## config.mk

```make
export PLATFORM = asap7
export DESIGN_NAME = spi_master_flat
export DESIGN_NICKNAME = d
export VERILOG_FILES = /design/src/rtl/spi_pkg.sv /design/src/rtl/spi_master_if.sv /design/src/rtl/spi_sck_divider.sv /design/src/rtl/spi_master.sv /design/src/flat_wrapper.sv
export SDC_FILE = /design/constraint.sdc
export NUM_CORES = 1
export LEC_CHECK = 0
export ABC_AREA = 1
export BUFFER_PORTS_ARGS = -buffer_cell BUFx2_ASAP7_75t_R
export CAP_MARGIN = 20
export CORE_MARGIN = 1.2
export CORE_UTILIZATION = 47
export CORNER = WC
export CTS_BUF_LIST = BUFx4_ASAP7_75t_R BUFx8_ASAP7_75t_R
export CTS_CLUSTER_DIAMETER = 30
export CTS_CLUSTER_SIZE = 25
export DETAILED_ROUTE_END_ITERATION = 8
export PLACE_DENSITY = 0.71
export REMOVE_ABC_BUFFERS = 1
export SETUP_SLACK_MARGIN = 50.0
export SLEW_MARGIN = 30
export SYNTH_ARGS = -nofsm -noshare
export SYNTH_HDL_FRONTEND = slang
export SYNTH_SLANG_ARGS = --single-unit
```

## constraint.sdc

```tcl
# times in ps, capacitances in fF
create_clock -name clkIn -period 410 [get_ports clkIn]
set_input_delay 41 -clock clkIn [delete_from_list [all_inputs] [get_ports clkIn]]
set_output_delay 41 -clock clkIn [all_outputs]
set_load 1 [all_outputs]
```

## src/rtl/spi_pkg.sv

```systemverilog
// Constants and the master state encoding, shared by the SPI master and the slave-side logic.
package spi_pkg;

    localparam int BYTE_SIZE    = 8;
    localparam int PACKET_SIZE  = 8;
    localparam int SAMPLE_WIDTH = 16;

    typedef enum logic [2:0] {
        IDLE,
        SETUP,
        SCK_HIGH,
        SCK_LOW,
        HOLD,
        GAP
    } spiState_t;

endpackage

```

## src/rtl/spi_master_if.sv

```systemverilog
// Host handshake plus SPI pins of the master, bundled for port connection.
interface spi_master_if #(
    parameter int N = spi_pkg::BYTE_SIZE * spi_pkg::PACKET_SIZE
);

    logic         startIn;
    logic [N-1:0] dataIn;
    logic [N-1:0] dataOut;
    logic         doneOut;
    logic         busyOut;
    logic         ssOut;
    logic         sckOut;
    logic         mosiOut;
    logic         misoIn;

    modport master (
        input  startIn, dataIn, misoIn,
        output dataOut, doneOut, busyOut, ssOut, sckOut, mosiOut
    );

    modport slave (
        output startIn, dataIn, misoIn,
        input  dataOut, doneOut, busyOut, ssOut, sckOut, mosiOut
    );

endinterface

```

## src/rtl/spi_sck_divider.sv

```systemverilog
// Phase timer: one-cycle tick every CLK_DIV cycles while enabled, restarting whenever disabled.
module spi_sck_divider #(
    parameter int CLK_DIV = 8
) (
    input  logic clkIn,
    input  logic resetIn,
    input  logic enIn,
    output logic tickOut
);

    localparam logic [7:0] RELOAD = 8'(CLK_DIV - 1);

    logic [7:0] count;

    always_ff @(posedge clkIn) begin
        if (resetIn || !enIn || tickOut) begin
            count <= RELOAD;
        end else begin
            count <= count - 8'd1;
        end
    end

    assign tickOut = enIn && (count == 8'd0);

endmodule

```

## src/rtl/spi_master.sv

```systemverilog
// SPI mode-0 master: shifts one N-bit packet out MSB first while capturing the slave's reply.
//
// state    | meaning
// IDLE     | waiting for startIn, SS high
// SETUP    | SS low, first MOSI bit settling before the first rising SCK
// SCK_HIGH | SCK high; MISO sampled on the last cycle
// SCK_LOW  | SCK low; MOSI advanced on entry
// HOLD     | SS held low after the last SCK falling edge
// GAP      | SS high minimum time; dataOut updated and doneOut pulsed on entry
module spi_master
    import spi_pkg::*;
#(
    parameter int PACKET_SIZE = spi_pkg::PACKET_SIZE,
    parameter int BYTE_SIZE   = spi_pkg::BYTE_SIZE,
    parameter int CLK_DIV     = 8   // legal range 4..255
) (
    input logic          clkIn,
    input logic          resetIn,
    spi_master_if.master bus
);

    localparam int N     = BYTE_SIZE * PACKET_SIZE;
    localparam int CNT_W = $clog2(N + 1);

    spiState_t          state;
    spiState_t          stateNext;
    logic               tick;
    logic [N-1:0]       txShift;
    logic [N-1:0]       rxShift;
    logic [N-1:0]       dataReg;
    logic [CNT_W-1:0]   bitCnt;
    logic               misoMeta;
    logic               misoSync;
    logic               ssReg;
    logic               sckReg;
    logic               doneReg;
    logic               busyReg;

    spi_sck_divider #(.CLK_DIV(CLK_DIV)) uDiv (
        .clkIn   (clkIn),
        .resetIn (resetIn),
        .enIn    (state != IDLE),
        .tickOut (tick)
    );

    always_ff @(posedge clkIn) begin
        if (resetIn) begin
            state <= IDLE;
        end else begin
            state <= stateNext;
        end
    end

    always_comb begin
        stateNext = state;
        case (state)
            IDLE:     if (bus.startIn) stateNext = SETUP;
            SETUP:    if (tick) stateNext = SCK_HIGH;
            SCK_HIGH: if (tick) stateNext = SCK_LOW;
            SCK_LOW:  if (tick) stateNext = (bitCnt == CNT_W'(N)) ? HOLD : SCK_HIGH;
            HOLD:     if (tick) stateNext = GAP;
            GAP:      if (tick) stateNext = IDLE;
            default:  stateNext = IDLE;
        endcase
    end

    // Pin outputs are registered from the next state so they switch cleanly with the state.
    always_ff @(posedge clkIn) begin
        if (resetIn) begin
            txShift  <= '0;
            rxShift  <= '0;
            dataReg  <= '0;
            bitCnt   <= '0;
            misoMeta <= 1'b0;
            misoSync <= 1'b0;
            ssReg    <= 1'b1;
            sckReg   <= 1'b0;
            doneReg  <= 1'b0;
            busyReg  <= 1'b0;
        end else begin
            misoMeta <= bus.misoIn;
            misoSync <= misoMeta;
            sckReg   <= (stateNext == SCK_HIGH);
            ssReg    <= (stateNext == IDLE) || (stateNext == GAP);
            busyReg  <= (stateNext != IDLE);
            doneReg  <= (state == HOLD) && tick;

            if ((state == IDLE) && bus.startIn) begin
                txShift <= bus.dataIn;
                rxShift <= '0;
                bitCnt  <= '0;
            end else if ((state == SCK_HIGH) && tick) begin
                txShift <= {txShift[N-2:0], 1'b0};
                rxShift <= {rxShift[N-2:0], misoSync};
                bitCnt  <= bitCnt + CNT_W'(1);
            end

            if ((state == HOLD) && tick) begin
                dataReg <= rxShift;
            end
        end
    end

    assign bus.ssOut   = ssReg;
    assign bus.sckOut  = sckReg;
    assign bus.mosiOut = txShift[N-1] & ~ssReg;
    assign bus.doneOut = doneReg;
    assign bus.busyOut = busyReg;
    assign bus.dataOut = dataReg;

endmodule

```

## src/flat_wrapper.sv

```systemverilog
// flat-port wrapper written by rule: the top's interface ports become plain ports
module spi_master_flat import spi_pkg::*;
#(
    parameter int PACKET_SIZE = spi_pkg::PACKET_SIZE,
    parameter int BYTE_SIZE   = spi_pkg::BYTE_SIZE,
    parameter int CLK_DIV     = 8                        
)
  (clkIn, resetIn, bus_startIn, bus_dataIn, bus_misoIn, bus_dataOut, bus_doneOut, bus_busyOut, bus_ssOut, bus_sckOut, bus_mosiOut);
  spi_master_if #(.N((64))) bus_i ();
  input logic clkIn;
  input logic resetIn;
  input wire logic [$bits(bus_i.startIn)-1:0] bus_startIn;
  input wire logic [$bits(bus_i.dataIn)-1:0] bus_dataIn;
  input wire logic [$bits(bus_i.misoIn)-1:0] bus_misoIn;
  output wire logic [$bits(bus_i.dataOut)-1:0] bus_dataOut;
  output wire logic [$bits(bus_i.doneOut)-1:0] bus_doneOut;
  output wire logic [$bits(bus_i.busyOut)-1:0] bus_busyOut;
  output wire logic [$bits(bus_i.ssOut)-1:0] bus_ssOut;
  output wire logic [$bits(bus_i.sckOut)-1:0] bus_sckOut;
  output wire logic [$bits(bus_i.mosiOut)-1:0] bus_mosiOut;
  assign bus_i.startIn = bus_startIn;
  assign bus_i.dataIn = bus_dataIn;
  assign bus_i.misoIn = bus_misoIn;
  assign bus_dataOut = bus_i.dataOut;
  assign bus_doneOut = bus_i.doneOut;
  assign bus_busyOut = bus_i.busyOut;
  assign bus_ssOut = bus_i.ssOut;
  assign bus_sckOut = bus_i.sckOut;
  assign bus_mosiOut = bus_i.mosiOut;
  spi_master #(.PACKET_SIZE(PACKET_SIZE), .BYTE_SIZE(BYTE_SIZE), .CLK_DIV(CLK_DIV)) u_core (.clkIn(clkIn), .resetIn(resetIn), .bus(bus_i));
endmodule
```

==> results of run 1 <==
==> metal layers <==
layer	up-vias	share of wire, %	track usage, %
M1	4396	-	-
M2	5870	39	22.6
M3	592	50	20.2
M4	84	8.6	1.82
M5	0	3.0	1.98
M6	0	0	0
M7	-	0	0
==> cell usage in the layout (no fill, tap or decap), drive strengths merged <==
master / n
AOI21: 127
OA21: 143
INV: 194
AND2: 74
AND3: 7
NAND3: 5
OAI21: 9
OR4: 1
BUF: 519
NOR2: 25
NOR3: 3
AOI22: 64
AO21: 62
NAND2: 85
OR3: 6
CKINVDC: 1
DFFHQN: 216
==> final cells by class <==
class                      instances  area [sq um]
fill                            1298          97.9
tap                              126          3.67
multi-input combinational        611          67.2
timing repair inverter             3         0.437
sequential                       216          63.0
inverter                         191          8.91
timing repair buffer             506          51.4
clock inverter                     1         0.350
clock buffer                      13          2.06
==> worst max path at each step <==
| stage | startpoint | slack [ps] | end | depth (start not counted) |
|---|---|---|---|---|
| 2_1_floorplan | u_core.state[2]$_SDFF_PP0_ | -706 | u_core.rxShift[0]$_SDFFE_PP0P_ | 7 |
| 3_3_place_gp | u_core.state[1]$_SDFF_PP0_ | -6 | u_core.txShift[15]$_SDFFE_PP0P_ | 9 |
| 3_5_place_dp | u_core.state[1]$_SDFF_PP0_ | -10 | u_core.txShift[29]$_SDFFE_PP0P_ | 9 |
| 4_1_cts | u_core.state[1]$_SDFF_PP0_ | -2 | u_core.txShift[7]$_SDFFE_PP0P_ | 11 |
| 5_1_grt | u_core.state[1]$_SDFF_PP0_ | -36 | u_core.txShift[3]$_SDFFE_PP0P_ | 11 |
| 6_report | u_core.state[1]$_SDFF_PP0_ | -20 | u_core.txShift[10]$_SDFFE_PP0P_ | 11 |
==> stage by stage <==
stage	instance area (sq um)	std cells	power, mW
2_1_floorplan	136	1018	0.591
3_3_place_gp	158	1358	0.619
3_5_place_dp	158	1358	0.619
4_1_cts	189	1635	0.869
5_1_grt	197	1667	0.903
6_report	197	1667	0.882
==> cells by family after synthesis <==
family | synth area share (%)
compound gates | 31.8
buf+inv | 10.6
flops | 44.3
simple gates | 13.3
==> power groups by stage <==
stage / clock network, mW / logic (mW) / registers (mW)
2_1_floorplan: 0 / 0.0660 / 0.525
3_3_place_gp: 0 / 0.0939 / 0.525
3_5_place_dp: 0 / 0.0942 / 0.525
4_1_cts: 0.227 / 0.138 / 0.504
5_1_grt: 0.239 / 0.160 / 0.504
6_report: 0.223 / 0.154 / 0.504
==> cell usage after synthesis (all sizes together) <==
cell,instances,share of area (%)
NAND2,85,5.3
AND2,74,4.6
OR4,1,0.072
NOR3,3,0.34
INV,191,5.9
OA21,143,10
AOI22,64,6.6
OR3,6,0.37
NOR2,25,1.6
AOI21,127,10
BUF,78,4.6
NAND3,5,0.66
AO21,62,3.8
DFFHQN,216,44
AND3,7,0.43
OAI21,9,0.74
==> state kept, by name, summed over array words and instances, names as in the netlist <==
signal / flops
u_core.bus.dataOut: 64
u_core.bus.sckOut: 1
u_core.uDiv.count: 8
u_core.bus.busyOut: 1
u_core.bus.ssOut: 1
u_core.misoSync: 1
u_core.state: 3
u_core.misoMeta: 1
u_core.txShift: 64
u_core.bus.doneOut: 1
u_core.bitCnt: 7
u_core.rxShift: 64
==> worst max-delay path: stages, from the launching register on <==
cell and delay [ps]:
DFFHQNx1 93, BUFx3 41, NAND3x2 25, INVx2 20, NAND2x1 25, BUFx3 40, OAI21x1 27, INVx3 23
BUFx6f 34, BUFx12f 30, NAND2x1 17, AOI21x1 18
==> what timing repair did <==
item | in CTS | in global routing
setup buffers | 42 | 22
endpoints found under the setup margin | 209 | 209
gates cloned | 23 | 10
hold buffers | 198 | 0
hold endpoints to repair | 69 | 0
resized for setup | 166 | 105
pin swaps | 41 | 26
==> metrics.md, run 1 <==
| Metric | Value |
|---|---|
| Final core occ | 66.8% |
| Final Wtd Congestion | roughly 0.53 |
| TNS Setup | -1551 ps |
| Sw Ratio | between 20% and 30% |
| Final setup fails | around 130 |
| Tmin final | approximately 430 ps |
| Worst Hold End | u_core.txShift[51]$_SDFFE_PP0P_ |
| Antenna diodes | 0 |
| Max Clock Skew | 11.9 ps |
| Reg2reg start | u_core.state[1]$_SDFF_PP0_ |
| Routed WL per cell | just under 2 um |
| GRT Resource Usage Total | approximately 9.6% |
| Post-route ant nets | 0 |
| Hold/Removal Path Class | in -> reg |
| Syn Area/Cell | about 0.13 sq um |
| Failing checks | negative setup slack |
| CTS tree | done |
| Synth unique cells | 25 |
| Core box area | just under 300 sq um |
| Post-Syn Area | roughly 140 sq um |
| HPWL after DPL | ~1800 um |
| CTS Sinks | 216 |
| Vias after detailed routing | between 10000 and 15000 |
| Worst slack, placed | -10.5 ps |
| PwrDens | roughly 4500 nW/um^2 |
| Vias in the first global route | 10338 |
| Die height | ~20 um |
| M2 WL | approximately 1300 um |
| Fin crit share | 105% |
| Avg Vias per Cell | ~6.6 |
| Initial core utilization | 48.2% |
| Layout cell share with drive strength beyond 1 | approximately half |
| Worst IR Drop VDD | 0.00309 V |
| R2R cell count | 11 |
| Status | complete, but fails checks |
| WP data arrival | 529 ps |
| Clock power share | approximately 25% |
| Largest net degree at the start of global routing | between 50 and 60 |
| Port Buffers | around 140 |
| Seq cells post-synth | about 220 |
| Crit Path Max Fanout | 8 |
| Synth warn | 1 |
| Rows | between 60 and 70 |
| Area grow syn2layout | 38.5% |
| CTS Buffer Depth | 3 |
| Register area share after synthesis | between 40% and 50% |
| Setup repair after global routing missed its margin | yes |
| Count of final max-slew check failures | 0 |
| Setup WS post-layout | -19.6 ps |
| Startpoint Class | flip-flop |
| Total die area | roughly 400 sq um |
| Max Cap Viol | 0 |
| Clk root buf | BUFx4 |
| Reg2reg end | u_core.txShift[10]$_SDFFE_PP0P_ |
| Worst Tran Pin Value | approximately 210 ps |
| Slew headroom | 35.8% |
| DRT Pass-1 Iters | 4 |
| Reg power frac | about 57% |
| Lkg Pwr | 3100 nW |
| # IOs | roughly 140 |
| Total grt overflow | 0 |
| First-pass GRT wire length | a little over 5000 um |
| CP endpoint kind | flip-flop |
| FMAX | roughly 2300 MHz |
| Internal | about 0.66 mW |
| Share of power burned in combinational logic | 17.5% |
| DRT Wirelength | ~3300 um |
| DRC | 0 |
| Setup slack, reg-to-reg | -20 ps |
| Clock Latency Late Sink | about 130 ps |
| Fin Hold WS | between 15 and 20 ps |
| WHS Path Cells | 6 |
| M4 Wirelength | around 280 um |
| Nets@finish | about 1600 |
| Die width | just under 20 um |
| H-tree depth | 1 |
| Clock Pin Slew Worst Setup and Hold Paths | 42 ps |
| Hold path start | bus_dataIn[51] |
| Hold Violations, Final | 0 |
| CP Class | reg -> reg |
| WL M3 | 1640 um |
| Req. time, crit path | approximately 500 ps |
| DR iter-0 viols | about 190 |
| NetSw | approximately 0.22 mW |
| Mapped Cells | 1096 |
| Num CTS Buffers | 12 |
Note: power is estimated with default switching activity, not from simulation.
==> run 2: changes to the inputs <==
- ABC_CLOCK_PERIOD_IN_PS: unset -> 360
- SLEW_MARGIN: 30 -> 20
- clock period: 410 -> 360 ps (I/O delays scaled with it)
==> metrics.md, run 2 (same netlist as run 1, synthesis figures left out) <==
| Metric | Value |
|---|---|
| Status | complete, but fails checks (unchanged) |
| Failing checks | negative setup slack (unchanged) |
| Vias in the first global route | 10226 (was 10338) |
| Post-route ant nets | 0 (unchanged) |
| Worst Tran Pin Value | 152 ps (was 206 ps) |
| Global routing usage on M2 | 22.6% (about the same) |
| DR iter-0 viols | 232 (was 185) |
| Largest net degree at the start of global routing | 37 (was 51) |
| FMAX | 2470 MHz (was 2330 MHz) |
| H-tree depth | 1 (unchanged) |
| Max Clock Skew | 9.48 ps (was 11.9 ps) |
| Final core occ | 66.7% (was 66.8%) |
| Total grt overflow | 0 (unchanged) |
| Layout cell share with drive strength beyond 1 | 51.1% (was 51.9%) |
| Area grow syn2layout | 38.2% (was 38.5%) |
| Avg Vias per Cell | 6.47 (was 6.56) |
| Clock Latency Late Sink | 128 ps (was 131 ps) |
| Clk root buf | BUFx4 (unchanged) |
| M4 usage | 1.98% (was 1.82%) |
| Hold Violations, Final | 0 (unchanged) |
| # IOs | 137 (unchanged) |
| Area of placed instances | 161 sq um (was 158 sq um) |
| DRT Pass-1 Iters | 4 (unchanged) |
| Post-route cell area | 197 sq um (about the same) |
| Die width | 19.8 um (unchanged) |
| Clock Pin Slew Worst Setup and Hold Paths | 39 ps (was 42 ps) |
| Hold/Removal Path Class | in -> reg (unchanged) |
| HPWL after DPL | 1840 um (was 1750 um) |
| Setup repair after global routing missed its margin | yes (unchanged) |
| Placed cells | 1389 (was 1358) |
| Nets@finish | 1628 (was 1609) |
| Tmin final | 405 ps (was 430 ps) |
| Worst slack, placed | -48.2 ps (was -10.5 ps) |
| Fin Hold WS | 11.2 ps (was 18.1 ps) |
| Final Wtd Congestion | 0.534 (was 0.530) |
| Req. time, crit path | 463 ps (was 509 ps) |
| Lkg Pwr | 3130 nW (was 3100 nW) |
| Total chip power | 0.990 mW (was 0.882 mW) |
| GRT Resource Usage Total | 9.32% (was 9.63%) |
| Port Buffers | 136 (unchanged) |
| Core box area | 295 sq um (unchanged) |
| Final setup fails | 205 (was 131) |
| Setup WS post-layout | -44.8 ps (was -19.6 ps) |
| Max Cap Viol | 0 (unchanged) |
| Non-Filler Instances | 1686 (was 1667) |
| Most frequent cells in the layout | 352 x BUFx2, 216 x DFFHQNx1, 179 x INVx1 (was 374 x BUFx2, 216 x DFFHQNx1, 181 x INVx1) |
| PwrDens | 5030 nW/um^2 (was 4480 nW/um^2) |
| Rows | 63 (unchanged) |
| Initial core utilization | 48.2% (unchanged) |
| TNS Setup | -7054 ps (was -1551 ps) |
| CTS Sinks | 216 (unchanged) |
| Total die area | 392 sq um (unchanged) |
| Vias after detailed routing | 10905 (was 10942) |
| Crit Path Max Fanout | 7 (was 8) |
| Startpoint Class | flip-flop (unchanged) |
| WP data arrival | 508 ps (was 529 ps) |
| DRC | 0 (unchanged) |
| CTS tree | done (unchanged) |
| Commonest non-fill, non-tap cell in the layout | BUFx2 (unchanged) |
| Fin crit share | 112% (was 105%) |
| CP Class | reg -> reg (unchanged) |
| GR Util M3 | 18.9% (was 20.2%) |
| Routed WL per cell | 1.85 um (was 1.98 um) |
| Slew headroom | 52.7% (was 35.8%) |
| CP endpoint kind | flip-flop (unchanged) |
| CTS Buffer Depth | 3 (unchanged) |
| Num CTS Buffers | 12 (unchanged) |
| First-pass GRT wire length | 4950 um (was 5040 um) |
| Count of final max-slew check failures | 0 (unchanged) |
| DRT Wirelength | 3120 um (was 3300 um) |
| Antenna diodes | 0 (unchanged) |
| # fillers | 1324 (was 1298) |
| Worst IR Drop VDD | 0.00303 V (was 0.00309 V) |
| Die height | 19.8 um (unchanged) |
| GRT Max-Usage Layer | M2 (unchanged) |
[run 2: final cells by class]
class	count	area [sq um]	area share, %
clock inverters	1	0.350	0.178
inverters	191	8.92	4.54
well taps	126	3.67	1.87
repair buffers	528	52.7	26.8
flip-flops and latches	216	63.0	32.0
multi-input cells	611	65.9	33.5
clock buffers	13	2.06	1.05
[run 2: repair_timing]
action,in CTS,in global routing
hold buffers,197,0
pin swaps,17,20
endpoints found under the hold margin,74,0
endpoints found under the setup margin,222,261
gates cloned,20,9
setup buffers,29,28
gates resized for setup,142,107
[run 2: path summary, 6_finish.rpt]
kind	startpoint	to	slack, ps	cells past startpoint
worst max-delay path	u_core.state[0]$_SDFF_PP0_	u_core.rxShift[7]$_SDFFE_PP0P_	-45	10
worst min-delay path	bus_misoIn	u_core.misoMeta$_SDFF_PP0_	11	5
worst max register to register	u_core.state[0]$_SDFF_PP0_	u_core.rxShift[7]$_SDFFE_PP0P_	-45	10
worst min register to register	u_core.misoMeta$_SDFF_PP0_	u_core.misoSync$_SDFF_PP0_	71	1
[run 2: routing by layer]
| metal | vias to the layer above | wire, um |
|---|---|---|
| M1 | 4434 | - |
| M2 | 5839 | 1250 |
| M3 | 541 | 1510 |
| M4 | 91 | 270 |
| M5 | 0 | 90 |
| M6 | 0 | 0 |
| M7 | - | 0 |
[run 2: power by group]
group          total (mW)  switching [mW]  internal, mW
Combinational       0.163          0.0765        0.0840
Clock               0.253           0.164        0.0885
Sequential          0.574         0.00355         0.570
[run 2: worst max-delay path, cell delays in order, from the launching register on]
cell      delay [ps]
DFFHQNx1          92
BUFx3             40
NAND3x2           26
INVx2             19
NAND2x2           24
AND2x4            39
BUFx6f            31
INVx8             16
BUFx12f           31
AO21x1            36
AOI21x1           20
==> run 3: changes to the inputs <==
- PLACE_DENSITY: 0.71 -> unset
- PLACE_DENSITY_LB_ADDON: unset -> 0.3
- RECOVER_POWER: unset -> 100
- SLEW_MARGIN: 20 -> unset
==> metrics.md, run 3 (same netlist as run 1, synthesis figures left out) <==
| Metric | Value |
|---|---|
| Status | complete, but fails checks (unchanged) |
| Failing checks | negative setup slack (unchanged) |
| GRT Resource Usage Total | 8.98% (was 9.32%) |
| Crit Path Max Fanout | 16 (was 7) |
| Max Clock Skew | 10.3 ps (was 9.48 ps) |
| Total chip power | 0.993 mW (was 0.990 mW) |
| FMAX | 2470 MHz (about the same) |
| Most frequent cells in the layout | 387 x BUFx2, 216 x DFFHQNx1, 182 x INVx1 (was 352 x BUFx2, 216 x DFFHQNx1, 179 x INVx1) |
| Internal | 0.745 mW (was 0.742 mW) |
| Post-route ant nets | 0 (unchanged) |
| First-pass GRT wire length | 4770 um (was 4950 um) |
| Crit-path cells | NAND2x1 -> NOR2x2 -> BUFx3 -> NAND3x2 -> BUFx6f -> BUFx12f -> OA21x2 -> OA21x2 (was BUFx3 -> NAND3x2 -> INVx2 -> NAND2x2 -> AND2x4 -> BUFx6f -> INVx8 -> BUFx12f -> AO21x1 -> AOI21x1) |
| CP max stage delay | 93 ps (was 92 ps) |
| Clk root buf | BUFx4 (unchanged) |
| Nets@finish | 1591 (was 1628) |
| Total die area | 392 sq um (unchanged) |
| Num CTS Buffers | 12 (unchanged) |
| CTS Sinks | 216 (unchanged) |
| CP Class | reg -> reg (unchanged) |
| Req. time, crit path | 467 ps (was 463 ps) |
| Area grow syn2layout | 33.1% (was 38.2%) |
| Rows | 63 (unchanged) |
| DRT Wirelength | 2980 um (was 3120 um) |
| Die width | 19.8 um (unchanged) |
| Reg2reg end | u_core.bus.dataOut[47]$_SDFFE_PP0P_ (was u_core.rxShift[7]$_SDFFE_PP0P_) |
| DR iter-0 viols | 311 (was 232) |
| Vias after detailed routing | 10614 (was 10905) |
| Layout cell share with drive strength beyond 1 | 50.0% (was 51.1%) |
| Worst Hold End | u_core.misoMeta$_SDFF_PP0_ (unchanged) |
| M2 WL | 1210 um (was 1250 um) |
| Count of final max-slew check failures | 0 (unchanged) |
| Reg power frac | 57.8% (was 58.0%) |
| Port Buffers | 136 (unchanged) |
| Largest net degree at the start of global routing | 40 (was 37) |
| H-tree depth | 1 (unchanged) |
| Worst Tran Pin Value | 198 ps (was 152 ps) |
| Routed WL per cell | 1.81 um (was 1.85 um) |
| HPWL after DPL | 1780 um (was 1840 um) |
| Sw Ratio | 24.8% (was 24.7%) |
| Slew headroom | 38.1% (was 52.7%) |
| Core box area | 295 sq um (unchanged) |
| DRT Pass-1 Iters | 4 (unchanged) |
| Hold Violations, Final | 0 (unchanged) |
| Placed cells | 1377 (was 1389) |
| Die height | 19.8 um (unchanged) |
| Antenna diodes | 0 (unchanged) |
| Max Cap Viol | 0 (unchanged) |
| Slowest CP cell | DFFHQNx1 (unchanged) |
| WP data arrival | 512 ps (was 508 ps) |
| Worst setup path startpoint | u_core.uDiv.count[6]$_SDFF_PP0_ (was u_core.state[0]$_SDFF_PP0_) |
| Total grt overflow | 0 (unchanged) |
| Share of power burned in combinational logic | 16.7% (was 16.5%) |
| Top cell by count, worst path | OA21x2 |
| Avg Vias per Cell | 6.44 (was 6.47) |
| Hold/Removal Path Class | in -> reg (unchanged) |
| Lkg Pwr | 2810 nW (was 3130 nW) |
| Commonest non-fill, non-tap cell in the layout | BUFx2 (unchanged) |
| Non-Filler Instances | 1649 (was 1686) |
| Final Wtd Congestion | 0.531 (was 0.534) |
| Setup WS post-layout | -45.0 ps (was -44.8 ps) |
| NetSw | 0.246 mW (was 0.244 mW) |
| Startpoint Class | flip-flop (unchanged) |
| Tmin final | 405 ps (about the same) |
| Setup slack, reg-to-reg | -45 ps (about the same) |
| Setup repair after global routing missed its margin | yes (unchanged) |
| Clock Latency Late Sink | 129 ps (was 128 ps) |
| R2R cell count | 8 (was 10) |
| Fin crit share | 112% (about the same) |
| # IOs | 137 (unchanged) |
| Final setup fails | 204 (was 205) |
| Hold path start | bus_misoIn (unchanged) |
| Reg2reg start | u_core.uDiv.count[6]$_SDFF_PP0_ (was u_core.state[0]$_SDFF_PP0_) |
| Worst IR Drop VDD | 0.00329 V (was 0.00303 V) |
| PwrDens | 5250 nW/um^2 (was 5030 nW/um^2) |
| M4 Wirelength | 215 um (was 270 um) |
| CTS Buffer Depth | 3 (unchanged) |
| Clock Pin Slew Worst Setup and Hold Paths | 41 ps (was 39 ps) |
| WL M3 | 1470 um (was 1510 um) |
| Clock power share | 25.5% (about the same) |
| Vias in the first global route | 10109 (was 10226) |
| WHS Path Cells | 5 (unchanged) |
| CTS tree | done (unchanged) |
| DRC | 0 (unchanged) |
| Initial core utilization | 48.2% (unchanged) |
| CP endpoint kind | flip-flop (unchanged) |
## run 3: cell types whose count changed in the layout (fill, tap and decap cells not counted), moves of 3 or more
cell	previous run	this run
BUFx12f	49	33
BUFx2	352	387
BUFx3	69	28
BUFx4f	9	4
BUFx6f	47	37
INVx1	179	182
INVx2	6	3
NAND2x1	71	63
NAND2x2	14	22
NOR2x1	17	20
NOR2x2	8	5
## run 3: per-stage QoR
step | cell area [sq um] | utilization [%] | setup TNS [ps] | hold WS (ps) | worst slack [ps]
3_5_place_dp | 160 | 54.1 | -8083 | 73.6 | -49.3
5_1_grt | 189 | 64.2 | -8827 | 4.50 | -53.7
4_1_cts | 183 | 62.2 | -6809 | 6.08 | -44.1
6_report | 189 | 64.2 | -6743 | 11.2 | -45.0
2_1_floorplan | 136 | - | -124830 | 27.3 | -756
3_3_place_gp | 160 | 54.1 | -7330 | 70.4 | -44.2
## run 3: how the worst max path moves through the flow
stage	to	cells past startpoint
CTS	u_core.bus.dataOut[40]$_SDFFE_PP0P_	8
floorplan	u_core.rxShift[0]$_SDFFE_PP0P_	7
global route	u_core.bus.dataOut[44]$_SDFFE_PP0P_	8
finish	u_core.bus.dataOut[47]$_SDFFE_PP0P_	8
detailed placement	u_core.txShift[10]$_SDFFE_PP0P_	8
global placement	u_core.bus.dataOut[47]$_SDFFE_PP0P_	8
## run 3: power by group through the flow
stage / clock, mW / combinational, mW / sequential (mW)
CTS: 0.259 / 0.155 / 0.574
floorplan: 0 / 0.0751 / 0.598
global route: 0.272 / 0.173 / 0.574
finish: 0.253 / 0.166 / 0.574
global placement: 0 / 0.112 / 0.598
detailed placement: 0 / 0.112 / 0.598
## run 3: critical path: cells and delay by family, from the launching register on
family / cells / cell delay, ps
flip-flops: 1 / 93
AO/OA/AOI/OAI: 2 / 66
buffers and inverters: 3 / 115
AND/OR/NAND/NOR: 3 / 101
## run 3: routing by layer
metal	share of wire (%)	track usage (%)	vias up
M3	49	18.6	498
M2	40	21.3	5665
M6	0	0	0
M4	7.2	1.92	90
M1	-	-	4361
M7	0	0	-
M5	3.0	1.66	0
## run 3: layout make-up
| class | count | area, sq um |
|---|---|---|
| tap | 126 | 3.67 |
| inverter | 191 | 8.81 |
| multi-input combinational | 611 | 66.0 |
| fill | 1362 | 106 |
| clock inverter | 1 | 0.350 |
| sequential | 216 | 63.0 |
| clock buffer | 13 | 2.06 |
| timing repair buffer | 491 | 45.4 |
## run 3: what timing repair did
action,4_1_cts,5_1_grt
gates resized for setup,94,110
setup buffers,14,32
endpoints found under the hold margin,75,0
endpoints found under the setup margin,218,264
gates cloned,14,1
pin swaps,1,16
hold buffers,197,0
